===== src/rtl/freq_gen_pkg.sv =====
// rtl/freq_gen_pkg.sv - shared types and constants for the frequency-synthesis sequencer
package freq_gen_pkg;

    typedef enum logic [2:0] {
        IDLE     = 3'd0,
        WAIT_CAL = 3'd1,
        LOAD     = 3'd2,
        COUNT    = 3'd3,
        ERR      = 3'd4
    } fgc_state_t;

    localparam int DEFAULT_TIMEOUT = 4096;
    localparam int K_W             = 8;
    localparam int N_W             = 3;

endpackage


===== src/rtl/freq_gen_ctrl_if.sv =====
// rtl/freq_gen_ctrl_if.sv - sequencer <-> datapath signal bundle (master = sequencer)
interface freq_gen_ctrl_if;
    import freq_gen_pkg::*;

    logic           LdCnt;
    logic           counten;
    logic [N_W-1:0] n;
    logic           kcalc;
    logic [K_W-1:0] k;
    logic           cout;

    modport master (output LdCnt, output counten, output n,
                    input  kcalc, input  k,       input  cout);
    modport slave  (input  LdCnt, input  counten, input  n,
                    output kcalc, output k,       output cout);
endinterface


===== src/rtl/fgc_watchdog.sv =====
// rtl/fgc_watchdog.sv - loadable down-counter used to bound the WAIT_CAL state
module fgc_watchdog #(
    parameter int W = 13
) (
    input  logic         ref_clk,
    input  logic         rst,
    input  logic         i_clear,
    input  logic [W-1:0] i_load_val,
    input  logic         i_en,
    output logic         o_expired
);
    logic [W-1:0] r_cnt;

    always_ff @(posedge ref_clk or posedge rst) begin
        if (rst) begin
            r_cnt <= '0;
        end else if (i_clear) begin
            r_cnt <= i_load_val;
        end else if (i_en && (r_cnt != '0)) begin
            r_cnt <= r_cnt - 1'b1;
        end
    end

    // Flags the edge on which the count reaches zero, so the caller can act on that same edge.
    assign o_expired = i_en && (r_cnt <= W'(1));
endmodule


===== src/rtl/freq_gen_ctrl.sv =====
// rtl/freq_gen_ctrl.sv - measure/load/count/reload sequencer; optional WAIT_CAL timeout via FREQ_GEN_CTRL_WATCHDOG_EN
module freq_gen_ctrl
    import freq_gen_pkg::*;
#(
    parameter int TIMEOUT_CYCLES = DEFAULT_TIMEOUT,
    parameter int HP_W           = 16
) (
    input  logic              ref_clk,
    input  logic              rst,
    input  logic              start,
    input  logic              stop,
    input  logic [N_W-1:0]    n_in,
    freq_gen_ctrl_if.master   dp,
    output logic              busy,
    output logic              running,
    output logic              err,
    output logic [HP_W-1:0]   half_periods
);
    fgc_state_t      r_state;
    logic [N_W-1:0]  r_n;
    logic [HP_W-1:0] r_hp;
    logic            r_loaded;
    logic            w_degenerate;
    logic            w_unused;

    // A load value of 255 would give a zero-length half-period.
    assign w_degenerate = (dp.k[K_W-1:1] == '0);

`ifdef FREQ_GEN_CTRL_WATCHDOG_EN
    localparam int WD_W = $clog2(TIMEOUT_CYCLES + 1) + 1;
    logic w_wd_clear;
    logic w_wd_expired;

    assign w_wd_clear = (r_state == IDLE || r_state == ERR) && start && !stop;

    fgc_watchdog #(.W(WD_W)) u_watchdog (
        .ref_clk    (ref_clk),
        .rst        (rst),
        .i_clear    (w_wd_clear),
        .i_load_val (WD_W'(TIMEOUT_CYCLES - 1)),
        .i_en       (r_state == WAIT_CAL),
        .o_expired  (w_wd_expired)
    );
    assign w_unused = dp.k[0];
`else
    assign w_unused = dp.k[0] ^ (TIMEOUT_CYCLES != 0);
`endif

    always_ff @(posedge ref_clk or posedge rst) begin
        if (rst) begin
            r_state  <= IDLE;
            r_n      <= '0;
            r_hp     <= '0;
            r_loaded <= 1'b0;
        end else if (stop) begin
            r_state  <= IDLE;
            r_loaded <= 1'b0;
        end else begin
            case (r_state)
                IDLE, ERR: begin
                    if (start) begin
                        r_state  <= WAIT_CAL;
                        r_n      <= n_in;
                        r_hp     <= '0;
                        r_loaded <= 1'b0;
                    end
                end
                WAIT_CAL: begin
                    if (dp.kcalc) begin
                        r_state <= LOAD;
`ifdef FREQ_GEN_CTRL_WATCHDOG_EN
                    end else if (w_wd_expired) begin
                        r_state <= ERR;
`endif
                    end
                end
                LOAD: begin
                    if (w_degenerate) begin
                        r_state <= ERR;
                    end else begin
                        r_state  <= COUNT;
                        r_loaded <= 1'b1;
                        if (r_hp != '1) begin
                            r_hp <= r_hp + 1'b1;
                        end
                    end
                end
                COUNT: begin
                    if (dp.cout) begin
                        r_state <= LOAD;
                    end
                end
                default: r_state <= IDLE;
            endcase
        end
    end

    // Counting stops on terminal count so the datapath counter never wraps before reload.
    assign dp.LdCnt   = (r_state == LOAD);
    assign dp.counten = (r_state == COUNT) && !dp.cout;
    assign dp.n       = r_n;

    assign busy         = (r_state != IDLE);
    assign running      = (r_state == COUNT) || ((r_state == LOAD) && r_loaded);
    assign err          = (r_state == ERR);
    assign half_periods = r_hp;
endmodule


===== src/flat_wrapper.sv =====
// flat-port wrapper written by rule: the top's interface ports become plain ports
module freq_gen_ctrl_flat import freq_gen_pkg::*;
#(
    parameter int TIMEOUT_CYCLES = DEFAULT_TIMEOUT,
    parameter int HP_W           = 16
)
  (ref_clk, rst, start, stop, n_in, busy, running, err, half_periods, dp_LdCnt, dp_counten, dp_n, dp_kcalc, dp_k, dp_cout);
  freq_gen_ctrl_if dp_i ();
  input  logic ref_clk;
  input  logic rst;
  input  logic start;
  input  logic stop;
  input  logic [N_W-1:0] n_in;
  output logic busy;
  output logic running;
  output logic err;
  output logic [HP_W-1:0] half_periods;
  output wire logic [$bits(dp_i.LdCnt)-1:0] dp_LdCnt;
  output wire logic [$bits(dp_i.counten)-1:0] dp_counten;
  output wire logic [$bits(dp_i.n)-1:0] dp_n;
  input wire logic [$bits(dp_i.kcalc)-1:0] dp_kcalc;
  input wire logic [$bits(dp_i.k)-1:0] dp_k;
  input wire logic [$bits(dp_i.cout)-1:0] dp_cout;
  assign dp_LdCnt = dp_i.LdCnt;
  assign dp_counten = dp_i.counten;
  assign dp_n = dp_i.n;
  assign dp_i.kcalc = dp_kcalc;
  assign dp_i.k = dp_k;
  assign dp_i.cout = dp_cout;
  freq_gen_ctrl #(.TIMEOUT_CYCLES(TIMEOUT_CYCLES), .HP_W(HP_W)) u_core (.ref_clk(ref_clk), .rst(rst), .start(start), .stop(stop), .n_in(n_in), .dp(dp_i), .busy(busy), .running(running), .err(err), .half_periods(half_periods));
endmodule

===== config.mk =====
export PLATFORM = asap7
export DESIGN_NAME = freq_gen_ctrl_flat
export DESIGN_NICKNAME = d
export VERILOG_FILES = /design/src/rtl/freq_gen_pkg.sv /design/src/rtl/freq_gen_ctrl_if.sv /design/src/rtl/fgc_watchdog.sv /design/src/rtl/freq_gen_ctrl.sv /design/src/flat_wrapper.sv
export SDC_FILE = /design/constraint.sdc
export NUM_CORES = 1
export LEC_CHECK = 0
export BUFFER_PORTS_ARGS = -buffer_cell BUFx2_ASAP7_75t_R
export CAP_MARGIN = 20
export CELL_PAD_IN_SITES_DETAIL_PLACEMENT = 0
export CELL_PAD_IN_SITES_GLOBAL_PLACEMENT = 1
export CORE_MARGIN = 1.2
export CORE_UTILIZATION = 45
export CORNER = TC
export DETAILED_ROUTE_END_ITERATION = 8
export PLACE_DENSITY_LB_ADDON = 0.12
export REMOVE_ABC_BUFFERS = 1
export SLEW_MARGIN = 20
export SYNTH_ARGS = -nofsm -noshare
export SYNTH_HDL_FRONTEND = slang
export SYNTH_SLANG_ARGS = --single-unit
export TNS_END_PERCENT = 100

===== constraint.sdc =====
# times in ps, capacitances in fF
create_clock -name ref_clk -period 565 [get_ports ref_clk]
set_input_delay 84.75 -clock ref_clk [delete_from_list [all_inputs] [get_ports ref_clk]]
set_output_delay 84.75 -clock ref_clk [all_outputs]
set_load 5 [all_outputs]

===== asap7_excerpts/config.mk =====
# Excerpt of asap7/config.mk
# The design's config.mk overrides what is set with ?=.
export DONT_USE_CELLS          = *x1p*_ASAP7* *xp*_ASAP7*
export DONT_USE_CELLS          += SDF* ICG*
export IO_PLACER_H             ?= M4
export IO_PLACER_V             ?= M5
export PLACE_DENSITY ?= 0.60
export MIN_ROUTING_LAYER       ?= M2
export MIN_CLK_ROUTING_LAYER   ?= M4
export MAX_ROUTING_LAYER       ?= M7

===== asap7_excerpts/tech.lef =====
# Excerpt of asap7/lef/asap7_tech_1x_201209.lef
LAYER M2
  TYPE ROUTING ;
  DIRECTION HORIZONTAL ;
  WIDTH 0.018 ;
  PITCH 0.045 0.036 ;
END M2
LAYER M3
  TYPE ROUTING ;
  DIRECTION VERTICAL ;
  PITCH 0.036 ;
  WIDTH 0.018 ;
END M3
LAYER M4
  TYPE ROUTING ;
  DIRECTION HORIZONTAL ;
  PITCH 0.048 ;
  WIDTH 0.024 ;
END M4
LAYER M5
  TYPE ROUTING ;
  DIRECTION VERTICAL ;
  PITCH 0.048 ;
  WIDTH 0.024 ;
END M5
LAYER M6
  TYPE ROUTING ;
  DIRECTION HORIZONTAL ;
  PITCH 0.064 ;
  WIDTH 0.032 ;
END M6
LAYER M7
  TYPE ROUTING ;
  DIRECTION VERTICAL ;
  PITCH 0.064 ;
  WIDTH 0.032 ;
  TYPE ROUTING ;
  DIRECTION VERTICAL ;
END M7
# Excerpt of asap7/lef/asap7sc7p5t_28_R_1x_220121a.lef
SITE asap7sc7p5t
  CLASS CORE ;
  SIZE 0.054 BY 0.270 ;
END asap7sc7p5t

===== asap7_excerpts/setRC.tcl =====
# Excerpt of asap7/setRC.tcl
# Resistance in kohm and capacitance in fF, per um of wire. Final timing uses extracted values instead.
set_layer_rc -layer M2 -resistance 4.62311E-02 -capacitance 1.84542E-01
set_layer_rc -layer M3 -resistance 3.63251E-02 -capacitance 1.53955E-01
set_layer_rc -layer M4 -resistance 2.03083E-02 -capacitance 1.89434E-01
set_layer_rc -layer M5 -resistance 1.93005E-02 -capacitance 1.71593E-01
set_layer_rc -layer M6 -resistance 1.18619E-02 -capacitance 1.76146E-01
set_layer_rc -layer M7 -resistance 1.25311E-02 -capacitance 1.47030E-01
set_wire_rc -signal -resistance 3.23151E-02 -capacitance 1.73323E-01
set_wire_rc -clock -resistance 5.13971E-02 -capacitance 1.44549E-01

===== asap7_excerpts/cells.lib =====
/* An excerpt, not the whole library; the values are those that the flow read. Cells: for some kinds
   of gate, the type with the most instances after synthesis (run 1). It also covers part of the
   worst setup path after layout (run 1). Delay tables are given for some arcs of that path. Units
   and nominal conditions, the same in each file, are given once. Other cells, attributes and tables
   are omitted. */
/* asap7/lib/NLDM/asap7sc7p5t_INVBUF_RVT_TT_nldm_220122.lib.gz */
library (asap7sc7p5t_INVBUF_RVT_TT_nldm_211120) {
  delay_model : table_lookup;
  capacitive_load_unit (1,ff);
  leakage_power_unit : "1pW";
  time_unit : "1ps";
  voltage_unit : "1V";
  input_threshold_pct_fall : 50;
  input_threshold_pct_rise : 50;
  nom_temperature : 25;
  nom_voltage : 0.7;
  output_threshold_pct_fall : 50;
  output_threshold_pct_rise : 50;
  slew_lower_threshold_pct_fall : 10;
  slew_lower_threshold_pct_rise : 10;
  slew_upper_threshold_pct_fall : 90;
  slew_upper_threshold_pct_rise : 90;
  operating_conditions (PVT_0P7V_25C) {
    process : 1;
    temperature : 25;
    voltage : 0.7;
  }
  lu_table_template (delay_template_7x7_x1) {
    variable_1 : input_net_transition;
    variable_2 : total_output_net_capacitance;
  }
  cell (BUFx2_ASAP7_75t_R) {
    area : 0.0729;
    pin (Y) {
      direction : output;
      function : "A";
      timing () {
        related_pin : "A";
        timing_sense : positive_unate;
        timing_type : combinational;
        cell_fall (delay_template_7x7_x1) {
          index_1 ("5, 10, 20, 40, 80, 160, 320");
          index_2 ("1.44, 2.88, 5.76, 11.52, 23.04, 46.08, 92.16");
          values ( \
            "18.469, 21.5177, 26.7805, 36.4587, 55.2937, 92.8053, 167.651", \
            "20.1543, 23.2247, 28.4881, 38.1668, 57.0363, 94.5265, 169.396", \
            "23.8343, 26.8191, 32.0155, 41.7962, 60.6564, 98.2173, 173.081", \
            "30.2713, 33.4216, 38.7057, 48.4234, 67.1997, 104.667, 179.54", \
            "39.1506, 42.5447, 48.1008, 57.9234, 76.8625, 114.324, 189.127", \
            "51.4428, 55.2048, 61.1634, 71.2342, 90.1515, 127.804, 202.553", \
            "67.8243, 72.1925, 78.8022, 89.4095, 108.375, 145.638, 220.33" \
          );
        }
      }
    }
    pin (A) {
      direction : input;
      capacitance : 0.534279;
      rise_capacitance : 0.534279;
      fall_capacitance : 0.53423;
    }
  }
  cell (INVx1_ASAP7_75t_R) {
    area : 0.04374;
    leakage_power () {
      value : 51.1588;
    }
    pin (Y) {
      direction : output;
      function : "!A";
    }
    pin (A) {
      direction : input;
      capacitance : 0.619928;
      rise_capacitance : 0.619928;
      fall_capacitance : 0.619647;
    }
  }
  cell (INVx2_ASAP7_75t_R) {
    area : 0.05832;
    pin (Y) {
      direction : output;
      function : "!A";
      timing () {
        related_pin : "A";
        timing_sense : negative_unate;
        timing_type : combinational;
        cell_fall (delay_template_7x7_x1) {
          index_1 ("5, 10, 20, 40, 80, 160, 320");
          index_2 ("1.44, 2.88, 5.76, 11.52, 23.04, 46.08, 92.16");
          values ( \
            "5.72438, 8.12161, 12.8499, 22.1735, 40.862, 78.2716, 153.012", \
            "7.30973, 9.83937, 14.5092, 23.8839, 42.5137, 79.938, 154.639", \
            "9.59509, 12.9774, 18.1067, 27.4291, 46.1422, 83.5147, 158.124", \
            "12.5998, 17.2747, 24.2315, 34.7631, 53.3924, 90.5851, 165.239", \
            "16.4394, 22.9061, 32.6405, 46.77, 67.9027, 104.956, 179.416", \
            "21.1929, 30.1373, 43.4081, 62.7872, 91.71, 134.283, 208.809", \
            "26.7563, 38.9331, 57.5861, 84.5454, 124.127, 182.486, 267.653" \
          );
        }
      }
    }
    pin (A) {
      direction : input;
      capacitance : 1.19281;
      rise_capacitance : 1.19281;
      fall_capacitance : 1.19161;
    }
  }
}
/* asap7/lib/NLDM/asap7sc7p5t_SEQ_RVT_TT_nldm_220123.lib */
library (asap7sc7p5t_SEQ_RVT_TT_nldm_220123) {
  cell (DFFASRHQNx1_ASAP7_75t_R) {
    area : 0.37908;
    leakage_power () {
      value : 288.555;
    }
    pin (QN) {
      direction : output;
      function : "IQN";
    }
    pin (CLK) {
      direction : input;
      capacitance : 0.462899;
      rise_capacitance : 0.462899;
      fall_capacitance : 0.461096;
    }
    pin (D) {
      direction : input;
      capacitance : 0.561679;
      rise_capacitance : 0.561679;
      fall_capacitance : 0.558755;
    }
    pin (RESETN) {
      direction : input;
      capacitance : 0.73979;
      rise_capacitance : 0.73979;
      fall_capacitance : 0.737324;
    }
    pin (SETN) {
      direction : input;
      capacitance : 1.07945;
      rise_capacitance : 1.07724;
      fall_capacitance : 1.07945;
    }
    ff (IQN,IQNN) {
      clear : "!SETN";
      clocked_on : "CLK";
      next_state : "!D";
      preset : "!RESETN";
    }
  }
}
/* asap7/lib/NLDM/asap7sc7p5t_SIMPLE_RVT_TT_nldm_211120.lib.gz */
library (asap7sc7p5t_SIMPLE_RVT_TT_nldm_211120) {
  cell (NAND2x1_ASAP7_75t_R) {
    area : 0.08748;
    leakage_power () {
      value : 91.2355;
    }
    pin (Y) {
      direction : output;
      function : "(!A) + (!B)";
    }
    pin (A) {
      direction : input;
      capacitance : 0.990183;
      rise_capacitance : 0.990183;
      fall_capacitance : 0.953971;
    }
    pin (B) {
      direction : input;
      capacitance : 0.990331;
      rise_capacitance : 0.988843;
      fall_capacitance : 0.990331;
    }
  }
  cell (OR3x1_ASAP7_75t_R) {
    area : 0.08748;
    leakage_power () {
      value : 98.7865;
    }
    pin (Y) {
      direction : output;
      function : "(A) + (B) + (C)";
    }
    pin (A) {
      direction : input;
      capacitance : 0.591509;
      rise_capacitance : 0.591509;
      fall_capacitance : 0.589412;
    }
    pin (B) {
      direction : input;
      capacitance : 0.553062;
      rise_capacitance : 0.541743;
      fall_capacitance : 0.553062;
    }
    pin (C) {
      direction : input;
      capacitance : 0.553348;
      rise_capacitance : 0.540973;
      fall_capacitance : 0.553348;
    }
  }
}

* After elaboration in Yosys (flattened, before gate mapping) *
Cells that the tools add are included.

word-level totals
  register bits after elaboration = 23
  bits in latches = 0
  bits in writable memories = 0
  bits in read-only memories = 0
  output and inout bits = 24
  logic and storage cells = 46
  memories = 0

operators by class
  $add $sub $neg = 1
  $mul = 0
  div/mod/pow operators = 0
  $lt $le $gt $ge = 0
  eq/ne operators = 12
  shift operators = 0
  muxes and demuxes = 14
  bitwise gates (word level) = 1
  reduce and logical (&&, ||, !) cells = 14

operator list
  kind                     number
  $mux W16                 3
  $pmux W16 S2             1
  $add A16 B1 Y16 const B  1
  $ne A16 B16 Y1 const B   1
  $mux W3                  5
  $ne A3 B3 Y1 const B     4
  $pmux W3 S4              1
  $reduce_and A3 Y1        3
  $logic_not A7 Y1         1
  $eq A3 B2 Y1 const B     2
  $reduce_bool A3 Y1       2
  $reduce_and A5 Y1        1
  $ne A2 B2 Y1 const B     2
  $eq A3 B1 Y1 const B     1
  $eq A3 B3 Y1 const B     1
  $logic_not A3 Y1         1
  $mux W1                  3
  $logic_and A1 B1 Y1      2
  $ne A2 B1 Y1 const B     1
  $pmux W1 S2              1
  $reduce_bool A2 Y1       1
  $reduce_or A2 Y1         1
  $logic_not A1 Y1         1
  $logic_or A1 B1 Y1       1
  $not A1 Y1               1

* Depth between registers and ports, before layout *
Gate-level depths: netlist (run 1).

  depth after elaboration = 4
  depth in mapped cells = 8
  depth with buffers taken out = 6

* Least setup slack after synthesis (run 1) *
No wires, ideal clock.

  kind = input port to flip-flop
  from = input port dp_k[7]
  to = register u_core.r_hp[14] (netlist: u_core.half_periods[14])
  library setup time = 27.9 ps
  arrival time = 287.4 ps
  data required time = 537.1 ps
  slack = 249.8 ps
  stages on the path = 6
  buffers on the path = 1
  path through = OR4x1 -> OR4x1 -> AND2x2 -> BUFx2 -> OA211x2 -> OAI22x1

on the way
  word-level cells in the longest chain between the ends = 3

ends and longest elaborated chain
  element                             RTL line             source
  start: declaration                  flat_wrapper.sv:22   input wire logic [$bits(dp_i.k)-1:0] dp_k;
  $logic_not A7 Y1                    freq_gen_ctrl.sv:27  assign w_degenerate = (dp.k[K_W-1:1] == '0);
  $ne A2 B2 Y1 (no source line)       n/a
  $reduce_and A5 Y1 (no source line)  n/a
  end signal: assignment              freq_gen_ctrl.sv:84  r_hp <= r_hp + 1'b1;
  end: declaration                    freq_gen_ctrl.sv:21  logic [HP_W-1:0] r_hp;

Every way passes these cells.
A chain may end at the register's enable or synchronous reset.

* Worst setup path after layout (run 1) *
  from = register u_core.r_state[2]
  to = output port dp_LdCnt

on the way
  word-level cells in the longest chain between the ends = 1

ends and longest elaborated chain
  element                   RTL line             source
  start: declaration        freq_gen_ctrl.sv:19  fgc_state_t r_state;
  start signal: assignment  freq_gen_ctrl.sv:51  r_state <= IDLE;
  start signal: assignment  freq_gen_ctrl.sv:56  r_state <= IDLE;
  start signal: assignment  freq_gen_ctrl.sv:62  r_state <= WAIT_CAL;
  $eq A3 B2 Y1              freq_gen_ctrl.sv:99  assign dp.LdCnt = (r_state == LOAD);
  end: declaration          flat_wrapper.sv:18   output wire logic [$bits(dp_i.LdCnt)-1:0] dp_LdCnt;

Every way passes these cells.

* The excerpt's cells in the synthesized netlist (run 1) *
cells by type
  library cell      number  area of all instances (um2)
  INVx1             31      1.356
  DFFASRHQNx1       23      8.719
  NAND2x1           15      1.312
  OR3x1             14      1.225
  BUFx2             4       0.292
  INVx2             1       0.058
  other types (21)  79      8.690
  all cells         167     21.651

* Cell delays on the worst setup path of the routed design (run 1) *
Extracted parasitics: loads include the wires, and delays are computed at the effective capacitance, not at the whole load.

launch
  kind = flip-flop to output port
  clock arrival at the launching flip-flop = 48.4 ps

arc by arc
  library cell  timing arc  transitions  input wire delay (ps)  slew at the input (ps)  load (fF)  arc delay (ps)
  DFFASRHQNx1   CLK->QN     rise->fall   0.0                    38.2                    5.89       91.0
  NAND2x1       B->Y        fall->rise   0.9                    59.2                    2.52       32.8
  OR2x2         B->Y        rise->rise   0.1                    37.5                    14.25      53.5
  INVx2         A->Y        rise->fall   1.0                    70.3                    7.17       33.3
  BUFx2         A->Y        fall->fall   1.1                    41.5                    5.16       37.6

end of the path
  arrival time = 300.6 ps
  data required time = 480.2 ps
  slack = 179.7 ps

==> metrics, run 1 <==
Port Buffers 39; status finished clean; critical path class flop to primary output; clock tree buffer depth 2; Layout Utilization 57.3%; drt pass-1 iters 3; cell at the slowest stage of the critical path DFFASRHQNx1; maximum clock rate 2600 MHz; DRC 0; Placed Area 26.2 µm²; Routed WL per cell 1.71 µm; sequential area share after synthesis 40.3%; Hold Slack 42.0 ps; Starting Density 46.8%; Via density 6.36; Post-CTS Resized 0; Tmin final 385 ps; Worst VDD drop 1410 µV; Top Metal Used M5; CP top delay family flip-flops; CTS sink cnt 23; ys async rst share 100%; hpwl dp 366 µm; M3 wire len 245 µm; M2 WL 168 µm; Remaining Overflow, GRT 0; startpoint types flop; worst skew pair latency 50 ps; Num CTS Buffers 3; Ports 41; Post-CTS Setup Inserts 0; routed wl M4 35 µm; Fin Setup TNS 0 ps; #FFs+latches synth 23; Post-CTS Hold Buffers 0; Hold Path Class input pin to flop; top_reg_cell synth DFFASRHQNx1; most common cell after layout, fill and taps aside BUFx2; ANT nets after route 0; Synth cell types 27; die height 9.34 µm; Total Routed Length 469 µm; RSZ-0062 raised after global routing no; Synth-to-Final Area Change 22.6%; post-route cell area 26.5 µm²; die area 87.2 µm²; Critical Path AT 301 ps; critical path peak fanout 19; Critical Path RT 480 ps; layout cell share with drive strength beyond 1 32.9%; vias in the first global route 1688; Syn Area/Cell 0.130 µm²; final-report hold violation count 0; slack of the worst reg-to-reg path 224 ps; CORE AREA 46.3 µm²; gpl congestion 0.526; LEAKAGE 18.4 nW; Cell Rows 25; Setup Skew 5.22 ps; CTS tree done; initial drt markers 43; Crit path largest cell delay 91 ps; global-route wire length before repair 760 µm; Synth Instances 167; most frequent cells in the layout BUFx2 (43), INVx1 (31), DFFASRHQNx1 (23), TIEHIx1 (23), NAND2x1 (15); Tot Pwr 0.000166 W; power density over the cells 6250 nW/µm²; crit-path cells NAND2x1 > OR2x2 > INVx2 > BUFx2; total of max-cap violations 0; H-Tree Depth 1; Layout Nets 243; via count 1749; # diodes 0; Die Width 9.34 µm; Slew @ Worst Pin 205 ps; post-synthesis cell area 21.7 µm²; clk slew on worst S/H paths 38 ps; fill cell count 270; Max-slew headroom 36.0%; Buf+Inv Stages, Crit Path 2; CP endpoint kind primary output; largest net degree at the start of global routing 24; All-Layer GR Usage 6.73%; final setup fails 0; Synth Warn # 1; crit share post-route 68.2%; CTS root buffer BUFx2; Slew Viols, Final 0
sequential cells by signal, summed over array words and instances, names as in the netlist:
name	flops
u_core.r_state	3
u_core.dp.n	3
u_core.r_loaded	1
u_core.half_periods	16
layer usage:
metal,GRT usage (%),vias to the layer above
M4,2.19,26
M2,13.4,962
M3,14.6,90
M7,0,-
M5,2.28,0
M1,-,671
M6,0,0
cell type report:
class	count	area, µm²	area share [%]
clock buffers	4	0.292	1.10
inverters	32	1.41	5.33
repair buffers	39	2.84	10.7
multi-input cells	104	10.8	40.7
well taps	50	1.46	5.49
tie cells	23	1.01	3.79
flip-flops and latches	23	8.72	32.9
logic make-up (layout without fill, tap and decap cells):
family / Yosys count / after routing / synth area share, %
flip-flops: 23 / 23 / 40.3
AND/OR/NAND/NOR: 60 / 60 / 25.9
AO/OA/AOI/OAI: 44 / 44 / 24.0
other: 1 / 23 / 0.202
buffers and inverters: 39 / 75 / 9.63
worst paths after layout:
kind | depth (start not counted) | from | to
max | 4 | u_core.r_state[2] | dp_LdCnt
max reg2reg | 5 | u_core.half_periods[1] | u_core.half_periods[6]
max in group asynchronous | 2 | rst | u_core.r_state[2]
min in group asynchronous | 2 | rst | u_core.dp.n[2]
min reg2reg | 1 | u_core.half_periods[9] | u_core.half_periods[9]
min | 2 | stop | u_core.r_state[2]
worst register-to-register path: stages (launching register included):
cell and delay (ps):
DFFASRHQNx1 86, OR3x1 64, OR4x1 61, OA21x2 47, OA211x2 51, OAI22x1 14
stage by stage:
step / std cells / setup slack (ps)
final: 275 / 180
after floorplan: 182 / 257
after CTS: 275 / 180
after detailed placement: 271 / 230
after global routing: 275 / 171
after global placement: 271 / 234
cells in the mapped netlist (all sizes together) (4+ instances only):
cell / n / area share [%]
OA21: 11 / 5.2
OA211: 10 / 5.4
OR4: 10 / 4.7
INV: 32 / 6.5
BUF: 7 / 3.1
AOI21: 4 / 2.2
OR3: 14 / 5.7
NAND2: 15 / 6.1
OAI21: 7 / 3.8
OAI22: 7 / 4.7
AND2: 6 / 2.4
DFFASRHQN: 23 / 40
power breakdown:
group          switching (W)  internal [W]
logic              0.0000549     0.0000362
clock network      0.0000148    0.00000725
registers         0.00000903     0.0000436
Note: power is estimated with default switching activity, not from simulation.
==> run 2, diff against run 1 <==
--- a/config.mk
+++ b/config.mk
@@ -5,12 +5,13 @@
 export SDC_FILE = /design/constraint.sdc
 export NUM_CORES = 1
 export LEC_CHECK = 0
+export ABC_AREA = 1
 export BUFFER_PORTS_ARGS = -buffer_cell BUFx2_ASAP7_75t_R
 export CAP_MARGIN = 20
 export CELL_PAD_IN_SITES_DETAIL_PLACEMENT = 0
 export CELL_PAD_IN_SITES_GLOBAL_PLACEMENT = 1
 export CORE_MARGIN = 1.2
-export CORE_UTILIZATION = 45
+export CORE_UTILIZATION = 39
 export CORNER = TC
 export DETAILED_ROUTE_END_ITERATION = 8
 export PLACE_DENSITY_LB_ADDON = 0.12
==> constraint.sdc (replaced) <==
# times in ps, capacitances in fF
create_clock -name ref_clk -period 315 [get_ports ref_clk]
set_input_delay 47.25 -clock ref_clk [delete_from_list [all_inputs] [get_ports ref_clk]]
set_output_delay 47.25 -clock ref_clk [all_outputs]
set_load 5 [all_outputs]
==> metrics, run 2 <==
status finished clean; Synth Warn # 1 (unchanged); slack of the worst reg-to-reg path 14 ps (-210 ps); final setup fails 0 (unchanged); pre-CTS setup slack 14.0 ps (-216 ps); top_reg_cell synth DFFASRHQNx1; Worst Hold Depth 3 (+1); most frequent CP cell NOR2x2; Fin Setup TNS 0 ps (unchanged); Layout Utilization 50.8% (-6.5 points); critical path class flop to flop; most frequent cells in the layout BUFx2 (42), OAI21x1 (40), INVx1 (33); post-route cell area 32.0 µm² (+21%); die area 111 µm² (+27%); R2R cell count 8 (+3); layout cell share with drive strength beyond 1 26.1% (-6.8 points); Tmin final 301 ps; CORE AREA 63.0 µm² (+36%); power density over the cells 9860 nW/µm² (+58%); Worst VDD drop 2230 µV (+58%); DRC 0 (unchanged); Synth-to-Final Area Change 23.9%; Synth cell types 25 (-7.4%); Starting Density 41.0% (-5.8 points); die height 10.5 µm (+13%); crit share post-route 95.6%; Critical Path RT 346 ps (-134 ps); Slew Viols, Final 0 (unchanged); worst skew pair latency 51 ps (about the same); Post-CTS Hold Buffers 0 (unchanged); #FFs+latches synth 23 (unchanged); top cells by area, synth DFFASRHQNx1 (34%), OAI21x1 (18%), NAND2x1 (7.8%), NOR2x1 (7.1%), INVx1 (5.6%); top cell type's share of synthesized area 33.7% (-6.5 points); Remaining Overflow, GRT 0 (unchanged); RSZ-0062 raised after global routing no; Cell Rows 29 (+16%); largest net degree at the start of global routing 24 (unchanged); gpl congestion 0.527 (+0.19%); Total Routed Length 519 µm (+11%); CTS root buffer BUFx2; max reg flops 16 (unchanged); Max-slew headroom 36.6% (+0.59 points); most common cell in the netlist OAI21x1; Via density 5.67 (-11%); CTS sink cnt 23 (unchanged); maximum clock rate 3320 MHz; startpoint types flop; Hold Crit Endpoint u_core.dp.n[0]; crit-path cells NOR2x2 > NAND2x2 > NOR2x2 > NAND2x1 > AOI21x1 > NOR2x2 > INVx4 > OAI21x1; sequential area share after synthesis 33.7% (-6.5 points); total of max-cap violations 0 (unchanged); cell at the slowest stage of the critical path DFFASRHQNx1; Slew @ Worst Pin 203 ps (-1.89 ps); clock tree buffer depth 2 (unchanged); Placed Area 31.2 µm² (+19%); Num CTS Buffers 3 (unchanged); fill cell count 389 (+44%); Hold Path Class input pin to flop; CP endpoint kind flop; Port Buffers 39 (unchanged); Crit path largest cell delay 84 ps (-7 ps); post-synthesis cell area 25.8 µm² (+19%); Critical Path AT 333 ps (+32 ps); Layout Nets 294 (+21%); register area 8.72 µm² (unchanged); drt pass-1 iters 4 (+1); Setup Skew 5.25 ps (+0.0316 ps); most common cell after layout, fill and taps aside BUFx2; final-report hold violation count 0 (unchanged); CTS tree done; Ports 41 (unchanged); Routed WL per cell 1.55 µm (-8.9%); LEAKAGE 23.8 nW (+29%); vias in the first global route 1860 (+10%); worst flop-to-flop path startpoint u_core.half_periods[0]; cell taking the most area after synthesis DFFASRHQNx1; Die Width 10.5 µm (+13%); # diodes 0 (unchanged); Commonest cells post-synth OAI21x1 (40), INVx1 (33), DFFASRHQNx1 (23), NAND2x1 (23), NOR2x1 (21); setup ws final 13.8 ps (-166 ps); ys async rst share 100% (unchanged); global-route wire length before repair 851 µm (+12%); Hold Slack 19.5 ps (-22.4 ps); H-Tree Depth 1 (unchanged); Syn Area/Cell 0.125 µm² (-3.7%); multi-input gate area in the final layout 14.9 µm² (+38%); Synth Instances 207 (+24%); clk slew on worst S/H paths 44 ps (+6 ps); All-Layer GR Usage 5.90% (-0.83 points); initial drt markers 13 (-70%); RR Endpoint u_core.half_periods[11]; hpwl dp 399 µm (+9.1%); critical path peak fanout 15 (-4); ANT nets after route 0 (unchanged); HP Start n_in[0]; via count 1895 (+8.3%)
==> run 2: worst max path at each step <==
stage / startpoint / end / slack, ps / cells past startpoint
6_report: u_core.half_periods[0] / u_core.half_periods[11] / 14 / 8
5_1_grt: u_core.half_periods[0] / u_core.half_periods[15] / 0.06 / 8
4_1_cts: u_core.r_state[0] / dp_counten / 4 / 5
3_5_place_dp: u_core.half_periods[0] / u_core.half_periods[12] / 14 / 8
3_3_place_gp: u_core.half_periods[0] / u_core.half_periods[14] / 15 / 8
2_1_floorplan: u_core.r_state[1] / u_core.half_periods[0] / -92 / 7
==> run 2: area by class of cell <==
class / count / area share (%)
Tap cell: 58 / 5.28
Tie cell: 23 / 3.14
Multi-Input combinational cell: 143 / 46.5
Sequential cell: 23 / 27.2
Inverter: 34 / 4.78
Timing Repair Buffer: 49 / 11.7
Clock buffer: 4 / 1.32
==> run 2: critical path, delay by kind of cell, from the launching register on <==
| kind | cells | cell delay (ps) |
|---|---|---|
| AOI/OAI and AO/OA | 2 | 38 |
| buffers and inverters | 1 | 24 |
| DFF | 1 | 84 |
| and+or+nand+nor | 5 | 129 |
==> run 2: report_power, final <==
group          internal (W)  switching [W]
Clock             0.0000232      0.0000288
Sequential        0.0000741     0.00000762
Combinational     0.0000585       0.000123
Total              0.000156       0.000160
==> run 2: per-stage QoR <==
stage	total power, W	instances
6_report	0.000315	334
5_1_grt	0.000330	334
4_1_cts	0.000315	330
3_5_place_dp	0.000264	326
3_3_place_gp	0.000264	326
2_1_floorplan	0.000220	223
==> run 2: logic make-up (layout without fill, tap and decap cells) <==
logic type / count (synthesis) / in the layout / synth area share [%]
DFF: 23 / 23 / 33.7
other: 1 / 23 / 0.169
buffers and inverters: 40 / 87 / 8.47
AOI/OAI and AO/OA: 63 / 63 / 26.7
xor gates and xnor gates: 3 / 3 / 1.86
and+or+nand+nor: 77 / 77 / 29.1
==> run 2: what timing repair did <==
item | in CTS | in global routing
endpoints found under the hold margin | 0 | 0
setup endpoints to repair | 0 | 10
resized for setup | 0 | 1
setup buffers | 0 | 4
==> run 2: per-layer routing <==
metal	routed length, µm	global-route usage [%]	up-vias
M7	0	0	-
M6	0	0	0
M5	13	1.39	0
M4	40	2.51	17
M3	250	12.2	70
M2	215	12.5	1028
M1	-	-	780
